`config.mk`:
```
export PLATFORM = ihp-sg13g2
export DESIGN_NAME = fetch_unit
export DESIGN_NICKNAME = d
export VERILOG_FILES = /design/src/rtl/fetch_unit.sv
export SDC_FILE = /design/constraint.sdc
export NUM_CORES = 1
export LEC_CHECK = 0
export BUFFER_PORTS_ARGS = -buffer_cell sg13g2_buf_1
export CORE_ASPECT_RATIO = 0.9
export CORE_MARGIN = 30
export CORE_UTILIZATION = 35
export CTS_BUF_LIST = sg13g2_buf_8 sg13g2_buf_16
export DETAILED_ROUTE_END_ITERATION = 7
export PLACE_DENSITY = 0.69
export SYNTH_ARGS = -nofsm -noshare
export SYNTH_HDL_FRONTEND = slang
export SYNTH_SLANG_ARGS = --single-unit
export TNS_END_PERCENT = 1
```
`constraint.sdc`:
```
create_clock -name clk -period 2.6 [get_ports clk]
set_input_delay 0.39 -clock clk [delete_from_list [all_inputs] [get_ports clk]]
set_output_delay 0.39 -clock clk [all_outputs]
set_load 0.1 [all_outputs]
```
`src/rtl/fetch_unit.sv`:
```
// rtl/fetch_unit.sv - instruction fetch stage: PC, imem addressing, registered output with valid/ready
//
// Purpose: owns the program counter, addresses the instruction memory
// (combinational read), captures the returned word into an output register
// and hands it to decode with a valid/ready handshake. Aligned redirects
// flush and retarget the PC; a misaligned redirect halts fetch until reset.
//
// Optional feature macro: FETCH_PERF_CNT_EN (adds perf_fetched / perf_stall).
//
// Ports:
//   clk, rst          rising-edge clock, asynchronous active-high reset
//   imem_addr         word address to instruction memory (pc[ADDR_W+1:2])
//   imem_instr        instruction word returned for imem_addr
//   redirect_valid    take redirect_pc as the next PC
//   redirect_pc       redirect target byte address
//   out_valid         out_instr/out_pc/out_pc_plus4 hold a fetched instruction
//   out_ready         decode accepts the output this cycle
//   out_instr         fetched instruction
//   out_pc            byte address of out_instr
//   out_pc_plus4      out_pc + 4 (mod 2^32)
//   misalign_err      sticky; a redirect target was not word aligned
//   perf_fetched      (FETCH_PERF_CNT_EN) count of captures
//   perf_stall        (FETCH_PERF_CNT_EN) count of backpressured FETCH cycles
module fetch_unit #(
  parameter int          ADDR_W   = 6,
  parameter logic [31:0] RESET_PC = 32'h0000_0000
) (
  input  logic              clk,
  input  logic              rst,
  output logic [ADDR_W-1:0] imem_addr,
  input  logic [31:0]       imem_instr,
  input  logic              redirect_valid,
  input  logic [31:0]       redirect_pc,
  output logic              out_valid,
  input  logic              out_ready,
  output logic [31:0]       out_instr,
  output logic [31:0]       out_pc,
  output logic [31:0]       out_pc_plus4,
`ifdef FETCH_PERF_CNT_EN
  output logic [31:0]       perf_fetched,
  output logic [31:0]       perf_stall,
`endif
  output logic              misalign_err
);

  typedef enum logic [1:0] {
    ST_BOOT  = 2'd0,
    ST_FETCH = 2'd1,
    ST_HALT  = 2'd2
  } state_t;

  state_t      state_q, state_d;
  logic [31:0] pc_q, pc_d;
  logic        valid_q, valid_d;
  logic [31:0] instr_q, instr_d;
  logic [31:0] opc_q, opc_d;
  logic [31:0] opc4_q, opc4_d;
  logic        err_q, err_d;
  logic        capture;
  logic        stall_cycle;
  logic        slot_free;

  assign slot_free = !valid_q || out_ready;
  assign imem_addr = pc_q[ADDR_W+1:2];

  always_comb begin
    state_d     = state_q;
    pc_d        = pc_q;
    valid_d     = valid_q;
    instr_d     = instr_q;
    opc_d       = opc_q;
    opc4_d      = opc4_q;
    err_d       = err_q;
    capture     = 1'b0;
    stall_cycle = 1'b0;

    case (state_q)
      ST_BOOT: begin
        // No capture in the boot cycle, but a redirect still steers the PC.
        state_d = ST_FETCH;
        if (redirect_valid) begin
          if (redirect_pc[1:0] != 2'b00) begin
            err_d   = 1'b1;
            state_d = ST_HALT;
          end else begin
            pc_d = redirect_pc;
          end
        end
      end
      ST_FETCH: begin
        if (redirect_valid && (redirect_pc[1:0] != 2'b00)) begin
          err_d   = 1'b1;
          state_d = ST_HALT;
          valid_d = 1'b0;
        end else if (redirect_valid) begin
          // Flush: whatever sits in the output register is wrong-path or
          // already consumed this cycle; either way it is dropped.
          pc_d    = redirect_pc;
          valid_d = 1'b0;
        end else if (slot_free) begin
          capture = 1'b1;
          instr_d = imem_instr;
          opc_d   = pc_q;
          opc4_d  = pc_q + 32'd4;
          valid_d = 1'b1;
          pc_d    = pc_q + 32'd4;
        end else begin
          stall_cycle = 1'b1;
        end
      end
      default: begin
        state_d = ST_HALT;
        valid_d = 1'b0;
      end
    endcase
  end

  always_ff @(posedge clk or posedge rst) begin
    if (rst) begin
      state_q <= ST_BOOT;
      pc_q    <= RESET_PC;
      valid_q <= 1'b0;
      instr_q <= 32'd0;
      opc_q   <= 32'd0;
      opc4_q  <= 32'd0;
      err_q   <= 1'b0;
    end else begin
      state_q <= state_d;
      pc_q    <= pc_d;
      valid_q <= valid_d;
      instr_q <= instr_d;
      opc_q   <= opc_d;
      opc4_q  <= opc4_d;
      err_q   <= err_d;
    end
  end

  assign out_valid    = valid_q;
  assign out_instr    = instr_q;
  assign out_pc       = opc_q;
  assign out_pc_plus4 = opc4_q;
  assign misalign_err = err_q;

`ifdef FETCH_PERF_CNT_EN
  logic [31:0] fetched_q, stall_q;

  always_ff @(posedge clk or posedge rst) begin
    if (rst) begin
      fetched_q <= 32'd0;
      stall_q   <= 32'd0;
    end else begin
      if (capture)     fetched_q <= fetched_q + 32'd1;
      if (stall_cycle) stall_q   <= stall_q + 32'd1;
    end
  end

  assign perf_fetched = fetched_q;
  assign perf_stall   = stall_q;
`else
  logic unused_perf;
  assign unused_perf = capture ^ stall_cycle;
`endif

endmodule

```
# Word-level counts from Yosys, hierarchy flattened
# Cells that the tools add are included.
dict set report totals {
  ff_bits 132
  output_inout_bits 104
  elab_cells 47
}
dict set report op_classes {
  muxes 18
  bitwise_logic 3
  n_addsub 1
  eq_ne 8
  reduce_logical 10
}
# op count
set op_table {}
lappend op_table {{$mux W32} 5}
lappend op_table {{$pmux W32 S2} 1}
lappend op_table {{$add A32 B3 Y32 const B} 1}
lappend op_table {{$ne A2 B2 Y1 const B} 5}
lappend op_table {{$reduce_and A4 Y1} 2}
lappend op_table {{$mux W1} 6}
lappend op_table {{$mux W2} 3}
lappend op_table {{$reduce_and A5 Y1} 1}
lappend op_table {{$ne A4 B4 Y1 const B} 1}
lappend op_table {{$pmux W1 S2} 2}
lappend op_table {{$pmux W2 S2} 1}
lappend op_table {{$reduce_bool A2 Y1} 2}
lappend op_table {{$ne A3 B3 Y1 const B} 1}
lappend op_table {{$not A1 Y1} 3}
lappend op_table {{$eq A2 B1 Y1 const B} 1}
lappend op_table {{$logic_not A2 Y1} 1}
lappend op_table {{$reduce_and A2 Y1} 1}
lappend op_table {{$logic_and A1 B1 Y1} 1}
lappend op_table {{$logic_not A1 Y1} 1}
lappend op_table {{$logic_or A1 B1 Y1} 1}

# Longest topological paths before layout
# Gate-level depths: netlist (run 1).
dict set report logic_depth {
  ltp_word 6
  mapped_depth 8
  mapped_depth_nobuf 5
}

# Worst setup path after synthesis (run 1)
# OpenSTA, ideal clock, no wires.
dict set report synth_path {
  path_kind {reg2reg}
  startpoint {reg valid_q, in the netlist out_valid}
  endpoint {reg instr_q[12], in the netlist out_instr[12]}
  n_path_buf 3
  t_arrival_ns 1.285
  setup_slack_ns 1.189
  t_required_ns 2.474
  path_stages_with_launch 7
  period_less_slack_ns 1.411
  cell_sequence {dfrbpq_1 -> nand2b_1 -> and3_1 -> buf_1 -> buf_1 -> buf_1 -> mux2_1}
}
dict set report synth_via {
  elab_chain_len 3
}
# item line_no
set synth_rtl {}
lappend synth_rtl {{start, declared} 54} ;# logic valid_q, valid_d;
lappend synth_rtl {{start signal, assigned} 130} ;# valid_q <= valid_d;
lappend synth_rtl {{$logic_not A1 Y1} 63} ;# assign slot_free = !valid_q || out_ready;
lappend synth_rtl {{$logic_or A1 B1 Y1} 63}
lappend synth_rtl {{$reduce_and A4 Y1 (no line)} -}
lappend synth_rtl {{end signal, assigned} 131} ;# instr_q <= instr_d;
lappend synth_rtl {{end, declared} 55} ;# logic [31:0] instr_q, instr_d;
# No other way between the ends.
# A chain may end at the register's enable or synchronous reset.

# Final worst setup path (run 1)
dict set report layout_path {
  startpoint {reg pc_q[9]}
  endpoint {reg opc4_q[14], in the netlist out_pc_plus4[14]}
}
dict set report layout_via {
  elab_chain_len 1
}
# item line_no
set layout_rtl {}
lappend layout_rtl {{start, declared} 53} ;# logic [31:0] pc_q, pc_d;
lappend layout_rtl {{start signal, assigned} 129} ;# pc_q <= pc_d;
lappend layout_rtl {{$add A32 B3 Y32} 104} ;# opc4_d = pc_q + 32'd4;
lappend layout_rtl {{end signal, assigned} 133} ;# opc4_q <= opc4_d;
lappend layout_rtl {{end, declared} 57} ;# logic [31:0] opc4_q, opc4_d;
# No other way between the ends.

==> flow_summary.toml, run 1 <==
[sta]
rsz0062_at_grt = "no"
post-route-period-util_pct = 66.1
finClkSkew_ps = 6.79
finalCriticalPeriod_ps = 1720
slew_headroom_pct = 81.2
maxSlewViolCount = 0
setup_viol = 0
hold_violations = 0
holdWs_ps = 216
max_freq_ghz = 0.582
drv_fanout = 1
finalWorstSetupSlack_ps = 881
setup-tns-final_ps = 0
worst_pin_slew_ps = 472

[power_and_ir_drop]
switchingPower_w = 0.000773
total_power_w = 0.00529
clockPowerShare_pct = 48.3
p_comb_share_pct = 1.2
power_frac_seq_pct = 50.5
peakVddDrop_v = 0.00394
p_sw_share_pct = 14.6
p_int_w = 0.00452
p_leak_nw = 1170
p_per_area_nw_per_um2 = 382

[layout]
final.fill_count = 1833
area_growth_pct = 23.9
final_nets = 879
seq_area_um2 = 6370
drive_gt1_share_pct = 7.64
n_antenna_cell = 0
mostFrequentLayoutCell = "buf_1"
final_cell_mix = "buf_1 (237), dfrbpq_1 (130), o21ai_1 (66)"
multi_input_area_um2 = 4110

[clock_tree]
clk_path_buf_depth = 3
cts-root-buf = "buf_8"
htreeDepth = 5
cts.clk_slew.worst_paths_ps = 30
cts_buffers = 49
clk_latency_ps = 370
clock-sinks = 130
cts_hold_buf = 0
cts_setup_buffers = 0
cts_tree = "built"
post_cts_resized = 0

[drt]
wl_per_cell_um = 33.4
wl_metal3_um = 13800
firstDrtPassIters = 4
via_count = 4960
wl_metal4_um = 438
routed_wl_um = 27100
viasPerCell = 6.12
wl_metal2_um = 12800
drc_errors = 0
detail-route-antenna-nets = 0
top_layer_used = "Metal5"
drt_iter0_markers = 248

[placed_design]
hpwl_um = 21800
port-buffer-count = 171
place_ws_ps = 790
globalplace.congestion = 0.576

[grt]
grtUsageTotal_pct = 6.29
grt_antenna_before_repair = 0
grt_max_degree = 17
grt_pass1_wl_um = 39500
grt_pass1_vias = 5361
grt.overflow.total = 0

[setup_path]
r2r_cells = 6
reg2reg_to = "out_pc_plus4[14]"
r2r_slack_ps = 880
regToRegStartpoint = "pc_q[9]"
start_kind = "flop"
critPathRequiredTime_ps = 2840
critical_path_class = "reg -> reg"
cp_max_fo = 8
crit_path_end_kind = "flop"
critPathArrivalTime_ps = 1960
startpoint = "pc_q[9]"
critPathCapture = "out_pc_plus4[14]"

[synth]
synth_cells = 581
synth-xor-area-share_pct = 2.73
synth_area_leaders = "dfrbpq_1 (57%), mux2_1 (8.3%), o21ai_1 (5.4%)"
syn-cell-area_um2 = 11200
synthMuxAreaShare_pct = 8.46
synth_top_area_cell = "dfrbpq_1"
synth_compound_area_share_pct = 9.38
ys_seq_elements = 130
yosysUniqueCellTypes = 33
synth_nets = 649
yosysSeqAreaShare_pct = 57.0
avgSynthCellArea_um2 = 19.2
yosys_warnings = 1
synth-simple-area-share_pct = 16.2
synth_comb_area_leader = "simple AND/OR/NAND/NOR gates"
synth_top_area_share_pct = 57.0

[floorplanning]
n_tap_cell = 0
start_util_pct = 35.8
die_h_um = 229
num_io_pins = 172
fp.dieW_um = 248
fp.coreArea_um2 = 31200
rows = 44
dieArea_um2 = 57000

[status]
status = "finished with violations"
violations = "fanout limit"

[min_path]
hold_path_startpoint = "imem_instr[3]"
hp-class = "in -> reg"

[flow_run]
cap_violations = 0
-- final cells by class --
| class | count | share of cell area (%) |
|---|---|---|
| Sequential cell | 130 | 46.0 |
| Multi-Input combinational cell | 371 | 29.7 |
| Timing Repair Buffer | 239 | 12.6 |
| Clock buffer | 49 | 10.9 |
| Inverter | 20 | 0.799 |
| Clock inverter | 2 | 0.0786 |
-- worst min path at each step --
stage,cells after the start,endpoint
detailed placement,1,pc_q[0]
finish,2,out_instr[3]
global placement,1,pc_q[0]
floorplan,1,out_valid
global route,2,out_instr[4]
CTS,2,out_instr[28]
-- per-layer routing --
layer   GRT usage, %  vias up
Metal1             -     2584
Metal2          13.7     2289
Metal3          11.6       85
Metal4             0        2
Metal5             0        -
-- worst max-delay path, cell delays in order (launching register included) --
cell,delay [ps]
dfrbpq_1,260
nand4_1,370
nor4_2,380
buf_1,230
nand2_1,140
or3_1,170
nand3_1,50
-- Yosys cell counts --
cell type / n
buf_4: 2
a221oi_1: 3
a22oi_1: 18
nand4_1: 13
nand2_1: 64
inv_1: 20
a21o_1: 4
buf_1: 39
xor2_1: 6
or3_1: 3
nor3_1: 6
nand3_1: 36
nor2_1: 19
nor3_2: 1
nand3b_1: 14
or4_1: 2
mux2_1: 51
buf_2: 12
a21o_2: 1
dfrbpq_1: 130
xnor2_1: 15
and3_1: 5
and4_1: 4
and2_1: 8
nor4_1: 1
nand2b_1: 4
nor2b_1: 1
mux2_2: 1
nor4_2: 7
or2_1: 2
o21ai_1: 66
buf_8: 7
a21oi_1: 16
-- sequential cells by signal, summed over array words and instances (netlist names) --
| name | cells |
|---|---|
| misalign_err | 1 |
| pc_q | 32 |
| out_pc_plus4 | 30 |
| out_instr | 32 |
| out_pc | 32 |
| out_valid | 1 |
| state_q | 2 |
-- power groups by stage --
stage	clock [W]	combinational (W)	sequential [W]
6_report	0.00256	0.0000628	0.00267
5_1_grt	0.00268	0.0000705	0.00267
4_1_cts	0.00258	0.0000637	0.00267
3_5_place_dp	0	0.0000631	0.00269
3_3_place_gp	0	0.0000624	0.00269
2_1_floorplan	0	0.0000238	0.00270
-- logic make-up (layout without fill, tap and decap cells) --
kind of cell | Yosys count | count (layout)
mux | 52 | 52
compound gates | 108 | 108
flops | 130 | 130
buf+inv | 80 | 310
simple gates | 190 | 190
xor+xnor | 21 | 21
-- per-stage QoR --
| stage | cell area (um^2) | instances | utilization (%) |
|---|---|---|---|
| global route | 13800 | 811 | 44.4 |
| detailed placement | 12300 | 760 | 39.5 |
| floorplan | 11200 | 581 | - |
| global placement | 12300 | 760 | 39.5 |
| CTS | 13800 | 811 | 44.4 |
| finish | 13800 | 811 | 44.4 |
(Power assumes the default switching activity.)
==> inputs of run 2 (changes only) <==
- PLACE_DENSITY: 0.69 -> 0.67
- clock period: 2.6 -> 1.8 ns (I/O delays scaled with it)
==> flow_summary.toml, run 2 (same netlist as run 1, synthesis figures left out) <==
[placed_design]
dpl_cell_area_um2 = 12500
port-buffer-count = 171
globalplace.congestion = 0.570
place_ws_ps = 294
hpwl_um = 22000

[power_and_ir_drop]
p_comb_share_pct = 1.2
switchingPower_w = 0.00112
peakVddDrop_v = 0.0130
p_per_area_nw_per_um2 = 547
clockPowerShare_pct = 48.3
p_int_w = 0.00653
p_leak_nw = 1160
power_frac_seq_pct = 50.5
p_sw_share_pct = 14.7

[drt]
detail-route-antenna-nets = 0
drt_iter0_markers = 176
drc_errors = 0
routed_wl_um = 27500
wl_per_cell_um = 33.2
via_count = 4919
firstDrtPassIters = 4
viasPerCell = 5.94

[floorplanning]
fp.dieW_um = 248
die_h_um = 229
rows = 44
fp.coreArea_um2 = 31200
dieArea_um2 = 57000
n_tap_cell = 0
num_io_pins = 172
start_util_pct = 35.8

[layout]
mostFrequentLayoutCell = "buf_1"
drive_gt1_share_pct = 8.09
final_cell_mix = "buf_1 (249), dfrbpq_1 (130), o21ai_1 (66)"
fin_area_um2 = 14000
area_growth_pct = 25.3
n_antenna_cell = 0
final_nets = 896

[setup_path]
critPathBufInv = 1
start_kind = "flop"
startpoint = "pc_q[5]"
regToRegStartpoint = "pc_q[5]"
slowest_delay_ps = 340
crit_family = "simple AND/OR/NAND/NOR gates"
critPathRequiredTime_ps = 2050
critPathArrivalTime_ps = 1780
critPathSlowestCell = "nor4_2"
crit_path_end_kind = "flop"
path_cells = "nand4_1 > nor4_2 > buf_1 > nand2_1 > or3_1 > nand3_1"
cp_max_fo = 8
critical_path_class = "reg -> reg"

[clock_tree]
clock-sinks = 130
clk_latency_ps = 370
cts_tree = "built"
cts_hold_buf = 0
cts-root-buf = "buf_8"
cts.clk_slew.worst_paths_ps = 20
cts_buffers = 49
post_cts_resized = 0
clk_path_buf_depth = 3
cts_setup_buffers = 0
htreeDepth = 5

[min_path]
hp-class = "in -> reg"
hold_path_startpoint = "imem_instr[16]"

[sta]
rsz0062_at_grt = "no"
drv_fanout = 1
slew_headroom_pct = 81.1
hold_violations = 0
worst_pin_slew_ps = 473
max_freq_ghz = 0.653
finalWorstSetupSlack_ps = 268
finalCriticalPeriod_ps = 1530
setup-tns-final_ps = 0
finClkSkew_ps = 6.29
post-route-period-util_pct = 85.1
setup_viol = 0
maxSlewViolCount = 0

[status]
status = "finished with violations"
violations = "fanout limit"

[grt]
grt_antenna_before_repair = 0
grtUsageTotal_pct = 6.39
grt_pass1_wl_um = 40200
grt_pass1_vias = 5365
grt_max_degree = 17
grt.overflow.total = 0

[flow_run]
cap_violations = 0
==> run 2: path summary, 6_finish.rpt <==
path,endpoint,slack (ps),depth (start not counted)
worst min register to register,pc_q[1],270,1
worst max register to register,out_pc_plus4[14],270,6
min in group asynchronous,pc_q[12],160,2
worst max-delay path,out_pc_plus4[14],270,6
worst min-delay path,out_instr[16],90,2
max in group asynchronous,out_pc_plus4[18],1120,4
==> run 2: final cells by class <==
cell class	count	area, um^2
Clock buffer	49	1500
Multi-Input combinational cell	371	4110
Clock inverter	2	10.9
Sequential cell	130	6370
Timing Repair Buffer	256	1890
Inverter	20	111
Fill cell	1852	17200
==> run 2: power by group through the flow <==
stage,clock network [W],registers [W],logic (W)
after floorplan,0,0.00390,0.0000344
after detailed placement,0,0.00389,0.0000936
after global placement,0,0.00389,0.0000931
after global routing,0.00387,0.00386,0.000104
final,0.00370,0.00386,0.0000919
after CTS,0.00373,0.00386,0.0000940
==> run 2: per-stage QoR <==
step	total power, W	hold WS, ps	cells	util, %
2_1_floorplan	0.00393	254	581	-
5_1_grt	0.00783	49.9	828	44.8
6_report	0.00765	89.7	828	44.8
3_5_place_dp	0.00398	266	777	40.0
4_1_cts	0.00768	59.1	828	44.8
3_3_place_gp	0.00398	266	777	40.0
==> run 2: metal layers <==
layer / vias to the layer above / global-route usage (%) / routed length (um)
Metal5: - / 0 / 39
Metal2: 2242 / 15.0 / 14100
Metal4: 2 / 0 / 228
Metal3: 47 / 11.0 / 13100
Metal1: 2628 / - / -
==> inputs of run 3 (changes only) <==
- CORE_ASPECT_RATIO: 0.9 -> 2
==> flow_summary.toml, run 3 (same netlist as run 1, synthesis figures left out) <==
[status]
status = "finished with violations"
violations = "fanout limit"

[clock_tree]
cts_hold_buf = 0
cts_setup_buffers = 0
clk_path_buf_depth = 3
cts-root-buf = "buf_8"
cts.clk_slew.worst_paths_ps = 20
post_cts_resized = 0
htreeDepth = 5
clk_latency_ps = 370
cts_tree = "built"
cts_buffers = 49
clock-sinks = 130

[layout]
mostFrequentLayoutCell = "buf_1"
drive_gt1_share_pct = 9.07
area_growth_pct = 25.3
final_nets = 895
stdcell_count = 827
final.fill_count = 1873
final_cell_mix = "buf_1 (240), dfrbpq_1 (130), o21ai_1 (66)"
n_antenna_cell = 0

[setup_path]
r2r_cells = 5
reg2reg_to = "out_pc_plus4[29]"
critPathRequiredTime_ps = 2040
crit_path_end_kind = "flop"
start_kind = "flop"
regToRegStartpoint = "pc_q[9]"
cp_max_fo = 8
critPathArrivalTime_ps = 1870
r2r_slack_ps = 170
critical_path_class = "reg -> reg"

[placed_design]
place_ws_ps = 206
hpwl_um = 22200
place_inst = 776
globalplace.congestion = 0.535
port-buffer-count = 171

[power_and_ir_drop]
switchingPower_w = 0.00112
total_power_w = 0.00765
p_int_w = 0.00653
clockPowerShare_pct = 48.3
peakVddDrop_v = 0.0103
power_frac_seq_pct = 50.4
p_sw_share_pct = 14.7
p_per_area_nw_per_um2 = 547
p_comb_share_pct = 1.2
p_leak_nw = 1170

[floorplanning]
dieArea_um2 = 58300
start_util_pct = 35.6
rows = 66
n_tap_cell = 0
fp.dieW_um = 186
num_io_pins = 172
die_h_um = 313
fp.coreArea_um2 = 31400

[drt]
drt_iter0_markers = 224
via_count = 5060
wl_per_cell_um = 33.2
detail-route-antenna-nets = 0
routed_wl_um = 27500
viasPerCell = 6.12
drc_errors = 0
firstDrtPassIters = 4

[flow_run]
cap_violations = 0

[sta]
maxSlewViolCount = 0
finalWorstSetupSlack_ps = 167
rsz0062_at_grt = "no"
drv_fanout = 1
worst_pin_slew_ps = 500
max_freq_ghz = 0.612
setup_viol = 0
setup-tns-final_ps = 0
slew_headroom_pct = 80.1
finClkSkew_ps = 9.91
hold_violations = 0
post-route-period-util_pct = 90.7
finalCriticalPeriod_ps = 1630
holdWs_ps = 90.5

[grt]
grt_antenna_before_repair = 0
grtUsageTotal_pct = 6.37
grt.overflow.total = 0
grt_max_degree = 17
grt_pass1_wl_um = 40300
grt_pass1_vias = 5208

[min_path]
hp-class = "in -> reg"
hold_end = "out_instr[19]"
hold_path_startpoint = "imem_instr[19]"
hold_depth = 2
## run 3: cell types whose count changed in the layout (fill, tap and decap cells not counted), sizes merged
cell	previous run	this run
buf	305	304
## run 3: how the worst max path moves through the flow
stage / end / slack [ps] / startpoint
floorplan: misalign_err / 180 / rst
global placement: out_pc_plus4[29] / 180 / pc_q[9]
detailed placement: out_pc_plus4[14] / 210 / pc_q[9]
CTS: out_pc_plus4[29] / 190 / pc_q[9]
global route: out_pc_plus4[19] / 70 / pc_q[9]
finish: out_pc_plus4[29] / 170 / pc_q[9]
## run 3: routing by layer
metal	vias up	routed length (um)	track usage (%)
Metal5	-	21	0
Metal4	4	657	0
Metal3	95	12500	9.92
Metal2	2341	14300	16.1
Metal1	2620	-	-
## run 3: layout make-up
type / instances / area (um^2) / area share (%)
clock buffer: 49 / 1500 / 10.7
clock inverter: 2 / 10.9 / 0.0778
inverter: 20 / 111 / 0.791
multi-input combinational: 371 / 4110 / 29.3
sequential: 130 / 6370 / 45.5
timing repair buffer: 255 / 1890 / 13.5
## run 3: metrics by stage
| step | area, um^2 | utilization (%) |
|---|---|---|
| floorplan | 11200 | - |
| global placement | 12500 | 39.8 |
| detailed placement | 12500 | 39.8 |
| CTS | 14000 | 44.6 |
| global route | 14000 | 44.6 |
| finish | 14000 | 44.6 |
## run 3: power by group through the flow
stage          Combinational [W]  Clock (W)  Sequential [W]
5_1_grt                 0.000105    0.00387         0.00386
3_3_place_gp           0.0000921          0         0.00389
6_report               0.0000940    0.00370         0.00386
4_1_cts                0.0000962    0.00373         0.00386
2_1_floorplan          0.0000344          0         0.00390
3_5_place_dp           0.0000949          0         0.00389
## run 3: critical path, stage by stage, from the launching register on
cell and delay, ps:
dfrbpq_1 260, nand4_1 370, nor4_2 310, nand4_1 320
or3_1 200, nand3_1 60
